--- src/rtl/div_pkg.sv ---
// Shared types and constants for the iterative signed divider.
// Holds the state encoding, operand width, iteration count and counter width.
package div_pkg;

   localparam int DIV_WIDTH = 32;
   localparam int DIV_ITERS = 32;
   localparam int CNT_W     = 6;

   localparam logic [1:0] S_IDLE = 2'd0;
   localparam logic [1:0] S_BUSY = 2'd1;
   localparam logic [1:0] S_FIX  = 2'd2;
   localparam logic [1:0] S_DONE = 2'd3;

   typedef enum logic [1:0] {
      IDLE = S_IDLE,
      BUSY = S_BUSY,
      FIX  = S_FIX,
      DONE = S_DONE
   } div_state_t;

   localparam logic [CNT_W-1:0] CNT_LAST = CNT_W'(DIV_ITERS - 1);

endpackage

--- src/rtl/div_step.sv ---
// One restoring-division step: shift {rem,quo} left, trial-subtract dvs, keep or restore.
// Combinational, zero latency; no flow control.
module div_step
   import div_pkg::*;
(
   input  logic [DIV_WIDTH-1:0] rem,
   input  logic [DIV_WIDTH-1:0] quo,
   input  logic [DIV_WIDTH-1:0] dvs,
   output logic [DIV_WIDTH-1:0] rem_next,
   output logic [DIV_WIDTH-1:0] quo_next
);

   logic [DIV_WIDTH-1:0] rem_sh;
   logic [DIV_WIDTH-1:0] diff;
   logic                 cout;
   logic                 unused_rem_msb;

   // rem is always below dvs <= 2^31, so its top bit is zero and can be shifted out.
   assign unused_rem_msb = rem[DIV_WIDTH-1];
   assign rem_sh         = {rem[DIV_WIDTH-2:0], quo[DIV_WIDTH-1]};

   subtract u_sub (
      .a    (rem_sh),
      .b    (dvs),
      .diff (diff),
      .cout (cout)
   );

   assign rem_next = cout ? diff : rem_sh;
   assign quo_next = {quo[DIV_WIDTH-2:0], cout};

endmodule

--- src/rtl/subtract.sv ---
// 32-bit subtractor: diff = a - b, cout = 1 when unsigned a >= b.
// Purely combinational; no flow control.
module subtract (
   input  logic [31:0] a,
   input  logic [31:0] b,
   output logic [31:0] diff,
   output logic        cout
);

   assign {cout, diff} = {1'b0, a} + {1'b0, ~b} + 33'd1;

endmodule

--- src/rtl/divider.sv ---
// Iterative 32-bit signed divider, truncating quotient; 34 cycles start-to-ready (1 for divide-by-zero).
// No backpressure: starts outside IDLE are dropped, the ready strobe lasts one cycle.
module divider
   import div_pkg::*;
#(
   parameter int WIDTH = DIV_WIDTH
) (
   input  logic             clock,
   input  logic             resetn,
   input  logic             ctrl_DIV,
   input  logic [WIDTH-1:0] data_operandA,
   input  logic [WIDTH-1:0] data_operandB,
   output logic [WIDTH-1:0] data_result,
   output logic             data_exception,
   output logic             data_resultRDY
);

   div_state_t           state;
   logic [DIV_WIDTH-1:0] rem;
   logic [DIV_WIDTH-1:0] quo;
   logic [DIV_WIDTH-1:0] dvs;
   logic                 sign;
   logic [CNT_W-1:0]     count;

   logic [DIV_WIDTH-1:0] rem_next;
   logic [DIV_WIDTH-1:0] quo_next;
   logic [DIV_WIDTH-1:0] neg_in;
   logic [DIV_WIDTH-1:0] neg_a;
   logic [DIV_WIDTH-1:0] neg_b;
   logic                 unused_cout_a;
   logic                 unused_cout_b;

   div_step u_step (
      .rem      (rem),
      .quo      (quo),
      .dvs      (dvs),
      .rem_next (rem_next),
      .quo_next (quo_next)
   );

   // Shared negator: |A| while idle, -Q during the fix-up cycle.
   assign neg_in = (state == FIX) ? quo : data_operandA;

   subtract u_neg_a (
      .a    ('0),
      .b    (neg_in),
      .diff (neg_a),
      .cout (unused_cout_a)
   );

   subtract u_neg_b (
      .a    ('0),
      .b    (data_operandB),
      .diff (neg_b),
      .cout (unused_cout_b)
   );

   always_ff @(posedge clock) begin
      if (!resetn) begin
         state          <= IDLE;
         rem            <= '0;
         quo            <= '0;
         dvs            <= '0;
         sign           <= 1'b0;
         count          <= '0;
         data_result    <= '0;
         data_exception <= 1'b0;
         data_resultRDY <= 1'b0;
      end else begin
         data_resultRDY <= 1'b0;
         case (state)
            IDLE: begin
               if (ctrl_DIV) begin
                  if (data_operandB == '0) begin
                     data_result    <= '0;
                     data_exception <= 1'b1;
                     state          <= DONE;
                  end else begin
                     sign  <= data_operandA[WIDTH-1] ^ data_operandB[WIDTH-1];
                     quo   <= data_operandA[WIDTH-1] ? neg_a : data_operandA;
                     dvs   <= data_operandB[WIDTH-1] ? neg_b : data_operandB;
                     rem   <= '0;
                     count <= '0;
                     state <= BUSY;
                  end
               end
            end
            BUSY: begin
               rem   <= rem_next;
               quo   <= quo_next;
               count <= count + CNT_W'(1);
               if (count == CNT_LAST) begin
                  state <= FIX;
               end
            end
            FIX: begin
               data_result    <= sign ? neg_a : quo;
               data_exception <= 1'b0;
               state          <= DONE;
            end
            DONE: begin
               data_resultRDY <= 1'b1;
               state          <= IDLE;
            end
         endcase
      end
   end

endmodule

--- config.mk ---
export PLATFORM = ihp-sg13g2
export DESIGN_NAME = divider
export DESIGN_NICKNAME = d
export VERILOG_FILES = /design/src/rtl/div_pkg.sv /design/src/rtl/div_step.sv /design/src/rtl/subtract.sv /design/src/rtl/divider.sv
export SDC_FILE = /design/constraint.sdc
export NUM_CORES = 1
export LEC_CHECK = 0
export ABC_AREA = 1
export BUFFER_PORTS_ARGS = -buffer_cell sg13g2_buf_2
export CORE_UTILIZATION = 45
export DETAILED_ROUTE_END_ITERATION = 8
export PLACE_DENSITY = 0.74
export SKIP_LAST_GASP = 1
export SLEW_MARGIN = 20
export SYNTH_ARGS = -nofsm -noshare
export SYNTH_HDL_FRONTEND = slang
export SYNTH_HIERARCHICAL = 1
export SYNTH_SLANG_ARGS = --single-unit
--- constraint.sdc ---
create_clock -name clock -period 4.35 [get_ports clock]
set_input_delay 0.2175 -clock clock [delete_from_list [all_inputs] [get_ports clock]]
set_output_delay 0.2175 -clock clock [all_outputs]
set_load 0.01 [all_outputs]
--- ihp-sg13g2_excerpts/config.mk ---
# Some lines of ihp-sg13g2/config.mk
# The design's config.mk overrides what is set with ?=.
export DONT_USE_CELLS += \
sg13g2_lgcp_1 \
sg13g2_sighold \
sg13g2_slgcp_1 \
sg13g2_dfrbp_2
export IO_PLACER_V ?= Metal2
export IO_PLACER_H ?= Metal3
export MIN_ROUTING_LAYER    ?= Metal2
export MAX_ROUTING_LAYER    ?= Metal5
--- ihp-sg13g2_excerpts/tech.lef ---
# Some lines of ihp-sg13g2/lef/sg13g2_tech.lef
LAYER Metal2
  TYPE ROUTING ;
  DIRECTION VERTICAL ;
  PITCH 0.48 ;
  WIDTH 0.20 ;
END Metal2
LAYER Metal3
  TYPE ROUTING ;
  DIRECTION HORIZONTAL ;
  PITCH 0.42 ;
  WIDTH 0.20 ;
END Metal3
LAYER Metal4
  TYPE ROUTING ;
  DIRECTION VERTICAL ;
  PITCH 0.48 ;
  WIDTH 0.20 ;
END Metal4
LAYER Metal5
  TYPE ROUTING ;
  DIRECTION HORIZONTAL ;
  PITCH 0.42 ;
  WIDTH 0.20 ;
END Metal5
# Some lines of ihp-sg13g2/lef/sg13g2_stdcell.lef
SITE CoreSite
  CLASS CORE ;
  SIZE 0.48 BY 3.78 ;
END CoreSite
--- ihp-sg13g2_excerpts/setRC.tcl ---
# Some lines of ihp-sg13g2/setRC.tcl
# kohm/um and pF/um, for estimates until the routed wires are extracted.
set_layer_rc -layer Metal2 -resistance 2.53519E-03 -capacitance 1.69121E-04
set_layer_rc -layer Metal3 -resistance 1.54329E-03 -capacitance 1.82832E-04
set_layer_rc -layer Metal4 -resistance 6.31424E-04 -capacitance 1.66454E-04
set_layer_rc -layer Metal5 -resistance 6.84051E-04 -capacitance 8.57431E-05
set_wire_rc -signal -resistance 2.07259E-03 -capacitance 1.73072E-04
set_wire_rc -clock -resistance 2.48603E-03 -capacitance 1.44812E-04
--- ihp-sg13g2_excerpts/cells.lib ---
/* Parts of the Liberty data used for synthesis and timing (excerpt, values as in the source). It
   holds, for a selection of cell families, the type with the most total area after synthesis of the
   first run. It also covers part of the worst setup path after synthesis of the first run. Some of
   that path's arcs have their delay table, with only the index points near the path's slews and
   loads. Further tables are examples, with their first few index points only. Everything else is
   left out. */
/* ihp-sg13g2/lib/sg13g2_stdcell_typ_1p20V_25C.lib */
library (sg13g2_stdcell_typ_1p20V_25C) {
  delay_model : table_lookup;
  capacitive_load_unit (1,pf);
  leakage_power_unit : "1pW";
  time_unit : "1ns";
  voltage_unit : "1V";
  nom_temperature : 25;
  nom_voltage : 1.2;
  operating_conditions (sg13g2_stdcell_typ_1p20V_25C) {
    process : 1;
    temperature : 25;
    voltage : 1.2;
  }
  lu_table_template (TIMING_DELAY_7x7ds1) {
    variable_1 : input_net_transition;
    variable_2 : total_output_net_capacitance;
  }
  power_lut_template (passive_POWER_7x1ds1) {
    variable_1 : input_transition_time;
  }
  cell (sg13g2_a21oi_1) {
    area : 9.072;
    cell_leakage_power : 114.477;
    pin (Y) {
      direction : "output";
      function : "!((A1*A2)+B1)";
      timing () {
        related_pin : "A2";
        timing_sense : negative_unate;
        timing_type : combinational;
        cell_rise (TIMING_DELAY_7x7ds1) {
          index_1 ("0.0186, 0.0966");
          index_2 ("0.001, 0.0234");
          values ( \
            "0.0549455, 0.186451", \
            "0.0831245, 0.219637" \
          );
        }
      }
    }
    pin (A1) {
      direction : "input";
      capacitance : 0.00301392;
      rise_capacitance : 0.00298592;
      fall_capacitance : 0.00304192;
    }
    pin (A2) {
      direction : "input";
      capacitance : 0.00304949;
      rise_capacitance : 0.00309582;
      fall_capacitance : 0.00300316;
    }
    pin (B1) {
      direction : "input";
      capacitance : 0.00287829;
      rise_capacitance : 0.0029488;
      fall_capacitance : 0.00280779;
    }
  }
  cell (sg13g2_buf_2) {
    area : 9.072;
    pin (X) {
      direction : "output";
      function : "A";
      timing () {
        related_pin : "A";
        timing_sense : positive_unate;
        timing_type : combinational;
        cell_rise (TIMING_DELAY_7x7ds1) {
          index_1 ("0.0186, 0.0966");
          index_2 ("0.001, 0.0468");
          values ( \
            "0.0560683, 0.126202", \
            "0.0935084, 0.164723" \
          );
        }
      }
    }
    pin (A) {
      direction : "input";
      capacitance : 0.00261926;
      rise_capacitance : 0.002663;
      fall_capacitance : 0.00257552;
    }
  }
  cell (sg13g2_dfrbpq_1) {
    area : 48.9888;
    cell_leakage_power : 510.516;
    pin (Q) {
      direction : "output";
      function : "IQ";
      timing () {
        related_pin : "CLK";
        timing_sense : non_unate;
        timing_type : rising_edge;
        cell_rise (TIMING_DELAY_7x7ds1) {
          index_1 ("0.0186, 0.0966");
          index_2 ("0.001, 0.0234");
          values ( \
            "0.156312, 0.221556", \
            "0.193883, 0.259702" \
          );
        }
      }
    }
    pin (CLK) {
      direction : "input";
      capacitance : 0.00276968;
      rise_capacitance : 0.00296935;
      fall_capacitance : 0.00253673;
      internal_power () {
        rise_power (passive_POWER_7x1ds1) {
          index_1 ("0.0186, 0.0966");
          values ( \
            "0.0110468, 0.0106605" \
          );
        }
      }
    }
    pin (D) {
      direction : "input";
      capacitance : 0.00141962;
      rise_capacitance : 0.00140953;
      fall_capacitance : 0.00142972;
    }
    pin (RESET_B) {
      direction : "input";
      capacitance : 0.00508666;
      rise_capacitance : 0.00509659;
      fall_capacitance : 0.00507838;
    }
    ff (IQ,IQN) {
      clear : "RESET_B'";
      clocked_on : "CLK";
      next_state : "D";
    }
  }
  cell (sg13g2_inv_1) {
    area : 5.4432;
    pin (Y) {
      direction : "output";
      function : "!(A)";
      timing () {
        related_pin : "A";
        timing_sense : negative_unate;
        timing_type : combinational;
        cell_fall (TIMING_DELAY_7x7ds1) {
          index_1 ("0.0186, 0.0966");
          index_2 ("0.001, 0.0234");
          values ( \
            "0.0198838, 0.0721482", \
            "0.0396842, 0.11785" \
          );
        }
      }
    }
    pin (A) {
      direction : "input";
      capacitance : 0.00286745;
      rise_capacitance : 0.0029192;
      fall_capacitance : 0.00281571;
    }
  }
  cell (sg13g2_nand2_1) {
    area : 7.2576;
    cell_leakage_power : 81.2456;
    pin (Y) {
      direction : "output";
      function : "!(A*B)";
    }
    pin (A) {
      direction : "input";
      capacitance : 0.00288593;
      rise_capacitance : 0.00292764;
      fall_capacitance : 0.00284422;
    }
    pin (B) {
      direction : "input";
      capacitance : 0.00297812;
      rise_capacitance : 0.00309603;
      fall_capacitance : 0.0028602;
    }
  }
  cell (sg13g2_nand2_2) {
    area : 10.8864;
    pin (Y) {
      direction : "output";
      function : "!(A*B)";
      timing () {
        related_pin : "A";
        timing_sense : negative_unate;
        timing_type : combinational;
        cell_fall (TIMING_DELAY_7x7ds1) {
          index_1 ("0.0186, 0.0966, 0.174");
          index_2 ("0.001, 0.0468, 0.078");
          values ( \
            "0.027759, 0.128487, 0.194985", \
            "0.0486642, 0.169885, 0.237191", \
            "0.0604594, 0.205843, 0.277278" \
          );
        }
      }
    }
    pin (A) {
      direction : "input";
      capacitance : 0.00559162;
      rise_capacitance : 0.00568422;
      fall_capacitance : 0.00549903;
    }
    pin (B) {
      direction : "input";
      capacitance : 0.00571313;
      rise_capacitance : 0.00595231;
      fall_capacitance : 0.00547395;
    }
  }
  cell (sg13g2_nor2_1) {
    area : 7.2576;
    cell_leakage_power : 82.9235;
    pin (Y) {
      direction : "output";
      function : "!(A+B)";
      timing () {
        related_pin : "B";
        timing_sense : negative_unate;
        timing_type : combinational;
        cell_rise (TIMING_DELAY_7x7ds1) {
          index_1 ("0.0186, 0.0966");
          index_2 ("0.001, 0.0234, 0.039");
          values ( \
            "0.0354437, 0.167884, 0.257977", \
            "0.0583183, 0.203188, 0.293381" \
          );
        }
      }
    }
    pin (A) {
      direction : "input";
      capacitance : 0.00304068;
      rise_capacitance : 0.00301218;
      fall_capacitance : 0.00306918;
    }
    pin (B) {
      direction : "input";
      capacitance : 0.00291906;
      rise_capacitance : 0.00299277;
      fall_capacitance : 0.00284534;
    }
  }
  cell (sg13g2_xnor2_1) {
    area : 14.5152;
    cell_leakage_power : 194.767;
    pin (Y) {
      direction : "output";
      function : "!(A^B)";
    }
    pin (A) {
      direction : "input";
      capacitance : 0.00562179;
      rise_capacitance : 0.00565498;
      fall_capacitance : 0.0055886;
    }
    pin (B) {
      direction : "input";
      capacitance : 0.00508831;
      rise_capacitance : 0.00510961;
      fall_capacitance : 0.00506701;
    }
  }
}
After elaboration in Yosys (flattened, before gate mapping)
Cells that the tools add are included.
{"block": "op_classes", "n_bitwise": 5, "n_div": 0, "shift": 0, "n_reduce_logical": 8, "magnitude_cmp": 0, "muxes": 25, "mul": 0, "addsub": 5, "n_eq_ne": 8}
{"cell": "$mux W32", "count": 8}
{"cell": "$pmux W32 S2", "count": 2}
{"cell": "$not A32 Y32", "count": 3}
{"cell": "$mux W31", "count": 3}
{"cell": "$add A32 B1 Y32 const B", "count": 2}
{"cell": "$pmux W31 S2", "count": 1}
{"cell": "$add A32 B32 Y33", "count": 1}
{"cell": "$add A33 B1 Y33 const B", "count": 1}
{"cell": "$logic_not A32 Y1", "count": 1}
{"cell": "$mux W6", "count": 2}
{"cell": "$pmux W6 S2", "count": 1}
{"cell": "$reduce_and A3 Y1", "count": 3}
{"cell": "$ne A2 B2 Y1 const B", "count": 4}
{"cell": "$pmux W2 S4", "count": 1}
{"cell": "$add A6 B1 Y6 const B", "count": 1}
{"cell": "$eq A6 B5 Y1 const B", "count": 1}
{"cell": "$mux W2", "count": 3}
{"cell": "$eq A2 B2 Y1 const B", "count": 2}
{"cell": "$reduce_bool A2 Y1", "count": 2}
{"cell": "$mux W1", "count": 3}
{"cell": "$eq A2 B1 Y1 const B", "count": 1}
{"cell": "$logic_not A2 Y1", "count": 1}
{"cell": "$pmux W1 S2", "count": 1}
{"cell": "$reduce_and A2 Y1", "count": 1}
{"cell": "other kinds (2)", "count": 2}
{"block": "totals", "reg_bits": 138, "mem_bits_rw": 0, "n_memories": 0, "wordCells": 60, "rom_bits": 0, "latchBits": 0}

Depth between registers and ports, before layout
Gate-level depths: netlist of the first run.
{"block": "logic_depth", "word_depth": 8, "ltp_mapped": 48}

Modules after synthesis
The synthesis of the first run kept the hierarchy.
{"mod": "divider", "seq_area_each_um2": 6809.4, "cells_per_inst": 1065, "instances": 1, "area_per_inst_um2": 14976.1}
{"mod": "subtract", "seq_area_each_um2": 0.0, "cells_per_inst": 275, "instances": 3, "area_per_inst_um2": 2500.1}
{"mod": "div_step", "seq_area_each_um2": 0.0, "cells_per_inst": 136, "instances": 1, "area_per_inst_um2": 1433.4}

Worst setup path after synthesis of the first run
Ideal clock, no wire load.
{"block": "synth_path", "kind": "reg2reg", "start": "register state[1]", "end": "register quo[30]", "t_arrival_ns": 3.003, "period_less_slack_ns": 3.123, "slack_ns": 1.227, "required_time_ns": 4.229, "n_path_buf": 3, "stages_incl_launch_ff": 46, "path_cell_list": "dfrbpq_1 -> inv_1 -> nor2_1 -> buf_2 -> buf_2 -> buf_1 -> a21oi_1 -> inv_4 -> nor2_2 -> o21ai_1 -> nand2_2 -> nand2_2 -> nand3_1 -> nand2_2 -> nand3_1 -> nand2_2 -> nand3_1 -> a21oi_2 -> [10 not listed] -> nand2_2 -> nand2_2 -> nand2_2 -> nand2_2 -> nand2_2 -> nand2_2 -> nand2_2 -> nand2_2 -> nand2_2 -> nand2_2 -> nand2_1 -> nand2_1 -> nand2_1 -> a21oi_1 -> a21oi_1 -> nand3_1 -> nand2_1 -> nor2_1"}
{"block": "synth_between", "elab_chain_len": 8}
{"element": "from (decl)", "line": "divider.sv:18", "text": "div_state_t state;"}
{"element": "from (signal assigned)", "line": "divider.sv:60", "text": "state <= IDLE;"}
{"element": "from (signal assigned)", "line": "divider.sv:77", "text": "state <= DONE;"}
{"element": "from (signal assigned)", "line": "divider.sv:84", "text": "state <= BUSY;"}
{"element": "$eq A2 B2 Y1", "line": "divider.sv:42", "text": "assign neg_in = (state == FIX) ? quo : data_operandA;"}
{"element": "$mux W32", "line": "divider.sv:42"}
{"element": "net neg_in[0]", "line": "divider.sv:27", "text": "logic [DIV_WIDTH-1:0] neg_in;"}
{"element": "$not A32 Y32", "line": "subtract.sv:10", "text": "assign {cout, diff} = {1'b0, a} + {1'b0, ~b} + 33'd1;"}
{"element": "$add A32 B1 Y32", "line": "subtract.sv:10"}
{"element": "net neg_a[30]", "line": "divider.sv:28", "text": "logic [DIV_WIDTH-1:0] neg_a;"}
{"element": "$mux W32", "line": "divider.sv:80", "text": "quo <= data_operandA[WIDTH-1] ? neg_a : data_operandA;"}
{"element": "$mux W32", "line": "divider.sv:74", "text": "if (data_operandB == '0) begin"}
{"element": "$mux W32", "line": "divider.sv:73", "text": "if (ctrl_DIV) begin"}
{"element": "$pmux W32 S2", "line": "divider.sv:71", "text": "case (state)"}
{"element": "to (signal assigned)", "line": "divider.sv:80"}
{"element": "to (signal assigned)", "line": "divider.sv:90", "text": "quo <= quo_next;"}
{"element": "to (decl)", "line": "divider.sv:20", "text": "logic [DIV_WIDTH-1:0] quo;"}
The timed path passes the listed nets, and every way through them passes these cells. The select of a mux whose other input is x is not followed.
A chain may end at the register's enable or synchronous reset.

Final worst setup path of the first run
{"block": "layout_path", "start": "register quo[31]", "end": "register rem[0]"}
{"block": "layout_between", "elab_chain_len": 4}
{"element": "$add A32 B32 Y33", "line": "subtract.sv:10"}
{"element": "$add A33 B1 Y33", "line": "subtract.sv:10"}
{"element": "net quo_next[0]", "line": "divider.sv:26", "text": "logic [DIV_WIDTH-1:0] quo_next;"}
{"element": "$mux W31", "line": "div_step.sv:29", "text": "assign rem_next = cout ? diff : rem_sh;"}
{"element": "net rem_next[0]", "line": "divider.sv:25", "text": "logic [DIV_WIDTH-1:0] rem_next;"}
{"element": "$pmux W31 S2", "line": "divider.sv:71"}
{"element": "to (signal assigned)", "line": "divider.sv:89", "text": "rem <= rem_next;"}
{"element": "to (decl)", "line": "divider.sv:19", "text": "logic [DIV_WIDTH-1:0] rem;"}
The timed path passes the listed nets, and every way through them passes these cells.

Use of the excerpt's cells after synthesis of the first run
{"lib_cell": "dfrbpq_1", "count": 139, "total_area_um2": 6809.4}
{"lib_cell": "nand2_1", "count": 356, "total_area_um2": 2583.7}
{"lib_cell": "nand2_2", "count": 223, "total_area_um2": 2427.7}
{"lib_cell": "a21oi_1", "count": 209, "total_area_um2": 1896.0}
{"lib_cell": "nor2_1", "count": 236, "total_area_um2": 1712.8}
{"lib_cell": "xnor2_1", "count": 75, "total_area_um2": 1088.6}
{"lib_cell": "inv_1", "count": 153, "total_area_um2": 832.8}
{"lib_cell": "buf_2", "count": 15, "total_area_um2": 136.1}
{"lib_cell": "types not in the excerpt (20)", "count": 620, "total_area_um2": 6422.6}
{"lib_cell": "total", "count": 2026, "total_area_um2": 23909.8}

Worst setup path after synthesis of the first run, arc by arc
Ideal clock, no wire load.
{"block": "synth_path_start", "kind": "reg2reg", "launch_clk_at_ns": 0.0000}
{"lib_cell": "dfrbpq_1", "pins": "CLK to Q", "edges": "rise to rise", "input_transition_ns": 0.0000, "load_cap_pF": 0.0146, "cell_delay_ns": 0.1870}
{"lib_cell": "inv_1", "pins": "A to Y", "edges": "rise to fall", "input_transition_ns": 0.0695, "load_cap_pF": 0.0089, "cell_delay_ns": 0.0573}
{"lib_cell": "nor2_1", "pins": "B to Y", "edges": "fall to rise", "input_transition_ns": 0.0427, "load_cap_pF": 0.0027, "cell_delay_ns": 0.0526}
{"lib_cell": "buf_2", "pins": "A to X", "edges": "rise to rise", "input_transition_ns": 0.0456, "load_cap_pF": 0.0288, "cell_delay_ns": 0.1118}
{"lib_cell": "buf_2", "pins": "A to X", "edges": "rise to rise", "input_transition_ns": 0.0696, "load_cap_pF": 0.0318, "cell_delay_ns": 0.1281}
{"lib_cell": "buf_1", "pins": "A to X", "edges": "rise to rise", "input_transition_ns": 0.0758, "load_cap_pF": 0.0314, "cell_delay_ns": 0.1625}
{"lib_cell": "a21oi_1", "pins": "A2 to Y", "edges": "rise to fall", "input_transition_ns": 0.1361, "load_cap_pF": 0.0161, "cell_delay_ns": 0.1561}
{"lib_cell": "inv_4", "pins": "A to Y", "edges": "fall to rise", "input_transition_ns": 0.1200, "load_cap_pF": 0.0058, "cell_delay_ns": 0.0385}
{"lib_cell": "nor2_2", "pins": "B to Y", "edges": "rise to fall", "input_transition_ns": 0.0310, "load_cap_pF": 0.0089, "cell_delay_ns": 0.0337}
{"lib_cell": "o21ai_1", "pins": "A1 to Y", "edges": "fall to rise", "input_transition_ns": 0.0233, "load_cap_pF": 0.0108, "cell_delay_ns": 0.1372}
{"lib_cell": "nand2_2", "pins": "A to Y", "edges": "rise to fall", "input_transition_ns": 0.1414, "load_cap_pF": 0.0086, "cell_delay_ns": 0.0780}
{"lib_cell": "nand2_2", "pins": "A to Y", "edges": "fall to rise", "input_transition_ns": 0.0583, "load_cap_pF": 0.0059, "cell_delay_ns": 0.0383}
{"lib_cell": "[22 not listed]"}
{"lib_cell": "nand2_2", "pins": "A to Y", "edges": "rise to fall", "input_transition_ns": 0.0347, "load_cap_pF": 0.0055, "cell_delay_ns": 0.0424}
{"lib_cell": "nand2_2", "pins": "A to Y", "edges": "fall to rise", "input_transition_ns": 0.0350, "load_cap_pF": 0.0108, "cell_delay_ns": 0.0396}
{"lib_cell": "nand2_2", "pins": "A to Y", "edges": "rise to fall", "input_transition_ns": 0.0347, "load_cap_pF": 0.0083, "cell_delay_ns": 0.0489}
{"lib_cell": "nand2_2", "pins": "A to Y", "edges": "fall to rise", "input_transition_ns": 0.0423, "load_cap_pF": 0.0059, "cell_delay_ns": 0.0339}
{"lib_cell": "nand2_1", "pins": "A to Y", "edges": "rise to fall", "input_transition_ns": 0.0266, "load_cap_pF": 0.0028, "cell_delay_ns": 0.0404}
{"lib_cell": "nand2_1", "pins": "A to Y", "edges": "fall to rise", "input_transition_ns": 0.0305, "load_cap_pF": 0.0060, "cell_delay_ns": 0.0410}
{"lib_cell": "nand2_1", "pins": "A to Y", "edges": "rise to fall", "input_transition_ns": 0.0443, "load_cap_pF": 0.0030, "cell_delay_ns": 0.0466}
{"lib_cell": "a21oi_1", "pins": "A2 to Y", "edges": "fall to rise", "input_transition_ns": 0.0430, "load_cap_pF": 0.0030, "cell_delay_ns": 0.0753}
{"lib_cell": "a21oi_1", "pins": "B1 to Y", "edges": "rise to fall", "input_transition_ns": 0.0642, "load_cap_pF": 0.0029, "cell_delay_ns": 0.0405}
{"lib_cell": "nand3_1", "pins": "C to Y", "edges": "fall to rise", "input_transition_ns": 0.0430, "load_cap_pF": 0.0029, "cell_delay_ns": 0.0468}
{"lib_cell": "nand2_1", "pins": "A to Y", "edges": "rise to fall", "input_transition_ns": 0.0448, "load_cap_pF": 0.0028, "cell_delay_ns": 0.0461}
{"lib_cell": "nor2_1", "pins": "B to Y", "edges": "fall to rise", "input_transition_ns": 0.0421, "load_cap_pF": 0.0014, "cell_delay_ns": 0.0448}
{"block": "synth_path_end", "t_arrival_ns": 3.0027, "required_time_ns": 4.2293, "slack_ns": 1.2266}

==> qor.txt, run 1 <==
CTS Buffer Depth: 3
routed wl Metal4: 1.357 mm
Worst Setup End Kind: flip-flop
part of the power in the clock network: 0.362
fin util: 0.5273
Static Leak: 1647 nW
Setup Skew: 0.007531 ns
largest vdd supply drop: 20.20 mV
GRT Total Usage: 0.08437
failing checks: max-fanout violations
Max-slew headroom: 0.8048
Worst-Margin Slew: 0.4894 ns
sw frac: 0.2475
Internal Dissipation: 3.288 mW
hold path cells: 3
final setup vio count: 0
initial core utilization: 0.4565
TAP cells: 0
GR Overflow Total: 0
Tmin final: 3.640 ns
CTS Buf Count: 49
Routed Antenna Nets: 0
largest net degree at the start of global routing: 17
R2R cell count: 38
most common cell after layout, fill and taps aside: nand2_1
initial antenna violation count: 0
Crit-path slowest cell: nand2_1
IO Count: 101
commonest cells after routing, fill and taps aside: 344 x nand2_1, 234 x nor2_1, 223 x nand2_2
CP max stage delay: 0.28 ns
Metal3 WL post-DR: 19.53 mm
startpoint types: flip-flop
TNS Setup: 0 ns
FMAX: 274.7 MHz
count of pins over their slew limit: 0
Core Region: 51930 sq um
CP arrival: 3.88 ns
Reg power frac: 0.433
Synth Instances: 2005
n_diodes: 0
hold crit path type: in -> reg
Final period util: 0.8368
Post-Syn Area: 23710 sq um
Mapped Avg Cell Area: 11.82 sq um
Horiz. Die Dim: 264.5 um
Worst-Skew Late Latency: 0.37 ns
most used cell, CP: nand2_2
WS Path Type: reg -> reg
IO buf count: 100
Die Span Y: 264.5 um
number of global-route vias before repair: 12450
cts hold-fix bufs: 0
wl on Metal2: 23.87 mm
status: finished with violations
first-pass GRT wire length: 72.95 mm
DPL Wire Length: 35.85 mm
Max H-tree Level: 5
final WL: 44.75 mm
MaxCap Viol Count: 0
# rows: 60
# clock sinks: 138
Routed WL per cell: 18.69 um
Syn. warnings: 7
Post-CTS Setup Repair Bufs: 0
Detailed Route Iter0 Violations: 571
final-stage net count: 2454
Final Hold Viols: 0
RSZ-0062 raised after global routing: false
power per cell area: 159.7 nW/um^2
gpl congestion: 0.4784
die area: 69970 sq um
WP data required: 4.59 ns
crit-path max FO: 8
CTS tree: done
Via-to-Cell Ratio: 5.182
Sw Pwr: 1.082 mW
area delta synth->final: 15.50%
Total Power: 4.372 mW
Clk pin slew, worst setup/hold paths: 0.03 ns
root buffer cell: buf_8
logic gate share of total power: 0.206
drt first pass iters: 4
area of the multi-input gates: 14560 sq um
DRC: 0
share of layout cells above drive strength 1: 0.1921
max-fanout violation count: 1
post_cts resized: 0
Reg area: 6760 sq um
Vias: 12410
fillers: 3173
[registers in the layout, indices dropped and copies added, names as in the netlist]
| name | flops |
|---|---|
| data_exception | 1 |
| sign | 1 |
| dvs | 32 |
| quo | 32 |
| count | 6 |
| rem | 31 |
| data_resultRDY | 1 |
| state | 2 |
| data_result | 32 |
[final cells by class]
type,count,share of cell area
repair buffers,221,0.06521
tie cells,234,0.06203
multi-input cells,1573,0.5317
inverters,170,0.03724
clock buffers,49,0.05494
clock inverters,10,0.001988
flip-flops and latches,138,0.2469
[path summary, 6_finish.rpt]
check,startpoint,slack [ns],end
worst max-delay path,quo[31],0.71,rem[0]
worst min register to register,data_result[20],0.30,data_result[20]
worst max register to register,quo[31],0.71,rem[0]
worst min-delay path,ctrl_DIV,0.08,state[1]
[stage by stage]
step | cell area, sq um | setup slack (ns) | std cells | hold slack, ns
finish | 27380 | 0.7101 | 2395 | 0.07796
global route | 27380 | 0.3335 | 2395 | 0.06366
CTS | 27380 | 0.7232 | 2395 | 0.05368
detailed placement | 25820 | 0.7769 | 2336 | 0.2990
global placement | 25820 | 0.9237 | 2336 | 0.2887
floorplan | 25390 | 1.229 | 2237 | 0.2793
[routing by layer]
layer   track usage  part of all wire  up-vias
Metal3       0.1376              0.44      263
Metal5            0                 0        -
Metal4    0.0005551             0.030        0
Metal2       0.2056              0.53     5268
Metal1            -                 -     6880
[worst max-delay path: cells and delay by family (launching register included)]
family / cells / cell delay, ns
buffers and inverters: 2 / 0.44
AOI/OAI and AO/OA: 3 / 0.37
and+or+nand+nor: 33 / 2.42
DFF: 1 / 0.27
[power groups by stage]
stage | clock network (mW) | registers, mW | logic, mW
final | 1.58 | 1.89 | 0.900
after floorplan | 0 | 1.89 | 0.744
after global routing | 1.65 | 1.90 | 1.01
after global placement | 0 | 1.90 | 0.862
after detailed placement | 0 | 1.90 | 0.880
after CTS | 1.59 | 1.89 | 0.888
Note: power is estimated with default switching activity, not from simulation.
==> inputs of run 2 (changes only) <==
- ABC_AREA: 1 -> 0
- clock period: 4.35 -> 3.5 ns (I/O delays scaled with it)
==> run 2 against run 1 <==
Effect of this change: the run still ends with max-fanout violations unresolved; clock-buffer cell count did not move; sequential share of layout area fell by 1.9 points; die area rose by 5.1%.
==> qor.txt, run 2 <==
status: finished with violations
failing checks: max-fanout violations
crit path from: state[1]
Stages on worst setup path: 17
RSZ-0062 raised after global routing: false
number of global-route vias before repair: 13430
final WL: 49.70 mm
CTS Buf Count: 49
R2R cell count: 17
Worst-Skew Late Latency: 0.37 ns
GRT Total Usage: 0.08746
Clk pin slew, worst setup/hold paths: 0.03 ns
Vias: 13810
final setup vio count: 0
Hold Path Origin: ctrl_DIV
Max H-tree Level: 5
crit-path max FO: 8
commonest cells after routing, fill and taps aside: 240 x tielo, 183 x nand2_1, 169 x nor2_1
logic gate share of total power: 0.183
WS Path Type: reg -> reg
launch point of the worst reg-to-reg path: state[1]
drt first pass iters: 5
# rows: 62
Reg power frac: 0.440
n_diodes: 0
GR Overflow Total: 0
# clock sinks: 138
Die Span Y: 271.2 um
Worst Hold Slack: 0.06748 ns
area delta synth->final: 18.27%
max-fanout violation count: 1
fillers: 3203
root buffer cell: buf_8
CP max stage delay: 0.28 ns
DPL Wire Length: 39.99 mm
power per cell area: 175.9 nW/um^2
Final period util: 0.9178
count of pins over their slew limit: 0
Routed WL per cell: 20.22 um
gpl congestion: 0.5000
Static Leak: 1732 nW
CP arrival: 3.46 ns
Crit-path slowest cell: or4_1
Synth Instances: 1923
area of the multi-input gates: 16280 sq um
DP Cell Count: 2397
FMAX: 311.3 MHz
share of layout cells above drive strength 1: 0.06631
Worst Setup End Kind: flip-flop
sw frac: 0.2315
Worst-Margin Slew: 0.3615 ns
IO Count: 101
initial antenna violation count: 0
final-stage net count: 2517
initial core utilization: 0.4545
WP data required: 3.74 ns
hold path cells: 3
delay-heaviest family, CP: compound AO/OA/AOI/OAI gates
fin cells: 2458
most common cell after layout, fill and taps aside: tielo
crit path buf inv count: 2
post_cts resized: 0
hold crit path type: in -> reg
Total Power: 5.223 mW
Mapped Avg Cell Area: 13.05 sq um
Syn. warnings: 7
largest net degree at the start of global routing: 17
Max-slew headroom: 0.8558
biggest regs: data_result: 32 flops, dvs: 32 flops, quo: 32 flops
startpoint types: flip-flop
Reg area: 6760 sq um
CTS tree: done
Sw Pwr: 1.209 mW
part of the power in the clock network: 0.377
Horiz. Die Dim: 271.2 um
first-pass GRT wire length: 80.12 mm
Via-to-Cell Ratio: 5.620
IO buf count: 100
Post-Syn Area: 25100 sq um
Setup Skew: 0.007794 ns
most used cell, CP: a21oi_1
MaxCap Viol Count: 0
CTS Buffer Depth: 3
die area: 73540 sq um
Routed Antenna Nets: 0
largest vdd supply drop: 3.791 mV
TAP cells: 0
Tmin final: 3.212 ns
CP Cell Sequence: nand2_1 -> buf_1 -> mux2_1 -> a221oi_1 -> inv_1 -> nor3_1 -> a221oi_1 -> or4_1 -> o21ai_1 -> a21oi_1 -> o21ai_1 -> a21oi_1 -> xnor2_1 -> a21oi_1 -> a21oi_1 -> nand2_1 -> o21ai_1
Detailed Route Iter0 Violations: 788
DRC: 0
TNS Setup: 0 ns
Final Hold Viols: 0
Internal Dissipation: 4.012 mW
Core Region: 55230 sq um
==> run 2: final timing paths <==
| check | to | slack (ns) |
|---|---|---|
| worst max register to register | quo[26] | 0.29 |
| worst min register to register | data_result[16] | 0.30 |
| worst min-delay path | state[0] | 0.07 |
| worst max-delay path | quo[26] | 0.29 |
==> run 2: power groups by stage <==
stage          clock network (mW)  registers (mW)  logic (mW)
3_3_place_gp                    0            2.31       0.905
2_1_floorplan                   0            2.29       0.786
6_report                     1.97            2.30       0.958
4_1_cts                      1.98            2.30       0.932
5_1_grt                      2.06            2.31        1.07
3_5_place_dp                    0            2.32       0.927
==> run 2: stage by stage <==
step / utilization / setup WS [ns] / area [sq um]
6_report: 0.5375 / 0.2875 / 29690
5_1_grt: 0.5375 / 0.01082 / 29690
4_1_cts: 0.5372 / 0.2551 / 29670
3_5_place_dp: 0.5089 / 0.2794 / 28110
3_3_place_gp: 0.5089 / 0.3540 / 28110
2_1_floorplan: - / 0.6825 / 27830
==> run 2: layout make-up <==
type	count	share of cell area
multi-input cells	1564	0.5482
flip-flops and latches	138	0.2277
tie cells	378	0.09240
repair buffers	234	0.06362
clock buffers	49	0.05066
inverters	85	0.01558
clock inverters	10	0.001833
==> run 2: worst reg2reg max path, stage delays in order, from the launching register on <==
cell      delay (ns)
dfrbpq_1        0.26
nand2_1         0.24
buf_1           0.19
mux2_1          0.22
a221oi_1        0.20
inv_1           0.06
nor3_1          0.27
a221oi_1        0.18
or4_1           0.28
o21ai_1         0.28
a21oi_1         0.18
o21ai_1         0.18
a21oi_1         0.12
xnor2_1         0.12
a21oi_1         0.09
a21oi_1         0.09
nand2_1         0.06
o21ai_1         0.08
==> run 2: what timing repair did <==
action,4_1_cts,5_1_grt
setup endpoints to repair,0,4
setup buffers,0,2
hold buffers,0,0
==> run 2: layer usage <==
layer,vias to the layer above,track usage,wire length (um)
Metal1,7390,-,-
Metal2,6071,0.2183,26510
Metal3,352,0.1385,21640
Metal4,0,0.0007600,1556
Metal5,-,0,0
==> inputs of run 3 (changes only) <==
- CORE_UTILIZATION: 45 -> 58
- PLACE_DENSITY: 0.74 -> 0.89
==> run 3 against run 2 <==
Effect of this change: largest cell class unchanged; utilization grew 16 points; flip-flop and latch count is the same; the run still ends with max-fanout violations unresolved; die area shrank 20%; via count grew 3.7%; register-to-register slack gained 0.07 ns; combinational power grew 0.8%; non-clock buffer count grew 2; largest power group unchanged; final cell count is essentially flat; setup slack gained 0.070 ns.
==> qor.txt, run 3 (same netlist as run 2, synthesis figures left out) <==
share of layout cells above drive strength 1: 0.06626
Detailed Route Iter0 Violations: 961
CTS tree: done
final setup vio count: 0
Max-slew headroom: 0.8487
area delta synth->final: 18.31%
drt first pass iters: 5
Clk pin slew, worst setup/hold paths: 0.03 ns
crit-path max FO: 8
final-stage net count: 2519
commonest cells after routing, fill and taps aside: 240 x tielo, 182 x nand2_1, 169 x nor2_1
GR Overflow Total: 0
Routed WL per cell: 20.57 um
MaxCap Viol Count: 0
Tmin final: 3.142 ns
CTS Buffer Depth: 3
largest vdd supply drop: 4.846 mV
WS Path Type: reg -> reg
launch point of the worst reg-to-reg path: state[0]
TNS Setup: 0 ns
crit path from: state[0]
TAP cells: 0
CTS Buf Count: 49
Hold Path Origin: resetn
GRT Total Usage: 0.1134
DRC: 0
routed wl Metal4: 4.089 mm
wl on Metal2: 26.60 mm
# rows: 54
status: finished with violations
Horiz. Die Dim: 243.0 um
number of global-route vias before repair: 13420
Vias: 14330
Reg power frac: 0.440
CP arrival: 3.38 ns
Routed Antenna Nets: 0
# clock sinks: 138
Sw Pwr: 1.208 mW
Metal3 WL post-DR: 19.88 mm
startpoint types: flip-flop
Die Span Y: 243.0 um
count of pins over their slew limit: 0
Worst-Margin Slew: 0.3793 ns
first-pass GRT wire length: 82.63 mm
largest net degree at the start of global routing: 17
FMAX: 318.2 MHz
biggest regs: data_result: 32 flops, dvs: 32 flops, quo: 32 flops
n_diodes: 0
Via-to-Cell Ratio: 5.824
Max H-tree Level: 5
Worst Setup End Kind: flip-flop
root buffer cell: buf_8
hold crit path type: in -> reg
IO buf count: 100
cts hold-fix bufs: 0
die area: 59070 sq um
initial core utilization: 0.5931
logic gate share of total power: 0.185
Core Region: 42330 sq um
failing checks: max-fanout violations
final WL: 50.61 mm
gpl congestion: 0.5018
sw frac: 0.2313
part of the power in the clock network: 0.375
Final period util: 0.8978
initial antenna violation count: 0
Internal Dissipation: 4.012 mW
most common cell after layout, fill and taps aside: tielo
max-fanout violation count: 1
Static Leak: 959.7 nW
Setup Skew: 0.008283 ns
Final Hold Viols: 0
IO Count: 101
WP data required: 3.74 ns
power per cell area: 175.8 nW/um^2
Worst Hold Slack: 0.06346 ns
RSZ-0062 raised after global routing: false
Worst-Skew Late Latency: 0.37 ns
DPL Wire Length: 39.98 mm
[run 3: worst paths after layout]
path	to	cells past startpoint	slack [ns]
setup / recovery	quo[22]	22	0.36
hold / removal	data_result[12]	3	0.06
setup reg to reg	quo[22]	22	0.36
hold reg to reg	data_result[22]	2	0.30
[run 3: stage by stage]
| step | worst slack (ns) | instance area (sq um) | std cells | utilization | power [mW] |
|---|---|---|---|---|---|
| after floorplan | 0.6825 | 27830 | 2299 | - | 3.077 |
| after global placement | 0.3625 | 28110 | 2397 | 0.6641 | 3.199 |
| after detailed placement | 0.2211 | 28110 | 2397 | 0.6641 | 3.236 |
| after CTS | 0.1260 | 29670 | 2456 | 0.7009 | 5.196 |
| after global routing | 0.09848 | 29700 | 2460 | 0.7017 | 5.431 |
| final | 0.3575 | 29700 | 2460 | 0.7017 | 5.221 |
[run 3: what timing repair did]
| item | 4_1_cts | 5_1_grt |
|---|---|---|
| setup endpoints to repair | 0 | 11 |
| resized for setup | 0 | 1 |
| setup buffers | 0 | 4 |
[run 3: layout make-up]
type | count | area (sq um)
fill | 2059 | 12620
sequential | 138 | 6760
inverter | 85 | 462.7
tie | 378 | 2743
timing repair buffer | 236 | 1896
clock inverter | 10 | 54.43
clock buffer | 49 | 1504
multi-input combinational | 1564 | 16280
[run 3: power by group through the flow]
stage,Clock (mW),Combinational [mW],Sequential (mW)
3_3_place_gp,0,0.890,2.31
6_report,1.96,0.966,2.30
3_5_place_dp,0,0.923,2.31
5_1_grt,2.05,1.07,2.31
4_1_cts,1.97,0.932,2.30
2_1_floorplan,0,0.786,2.29
[run 3: worst max-delay path, stage by stage, from the launching register on]
cell and delay (ns):
dfrbpq_1 0.20, inv_1 0.09, nand2_2 0.12, buf_1 0.19, mux2_1 0.26, nand2b_1 0.12, nand4_1 0.15, or3_1 0.16
nand4_1 0.05, buf_2 0.10, buf_1 0.10, a221oi_1 0.10, or4_1 0.29, o21ai_1 0.17, buf_1 0.14, a21oi_1 0.09
a221oi_1 0.16, a21oi_1 0.09, xnor2_1 0.11, a21oi_1 0.09, a21oi_1 0.09, nand2_1 0.08, o21ai_1 0.09
[run 3: routing by layer]
| layer | track usage | share of wire | vias to the layer above |
|---|---|---|---|
| Metal2 | 0.3037 | 0.53 | 6242 |
| Metal3 | 0.1559 | 0.39 | 669 |
| Metal5 | 0 | 0.00083 | - |
| Metal1 | - | - | 7406 |
| Metal4 | 0.01049 | 0.081 | 11 |
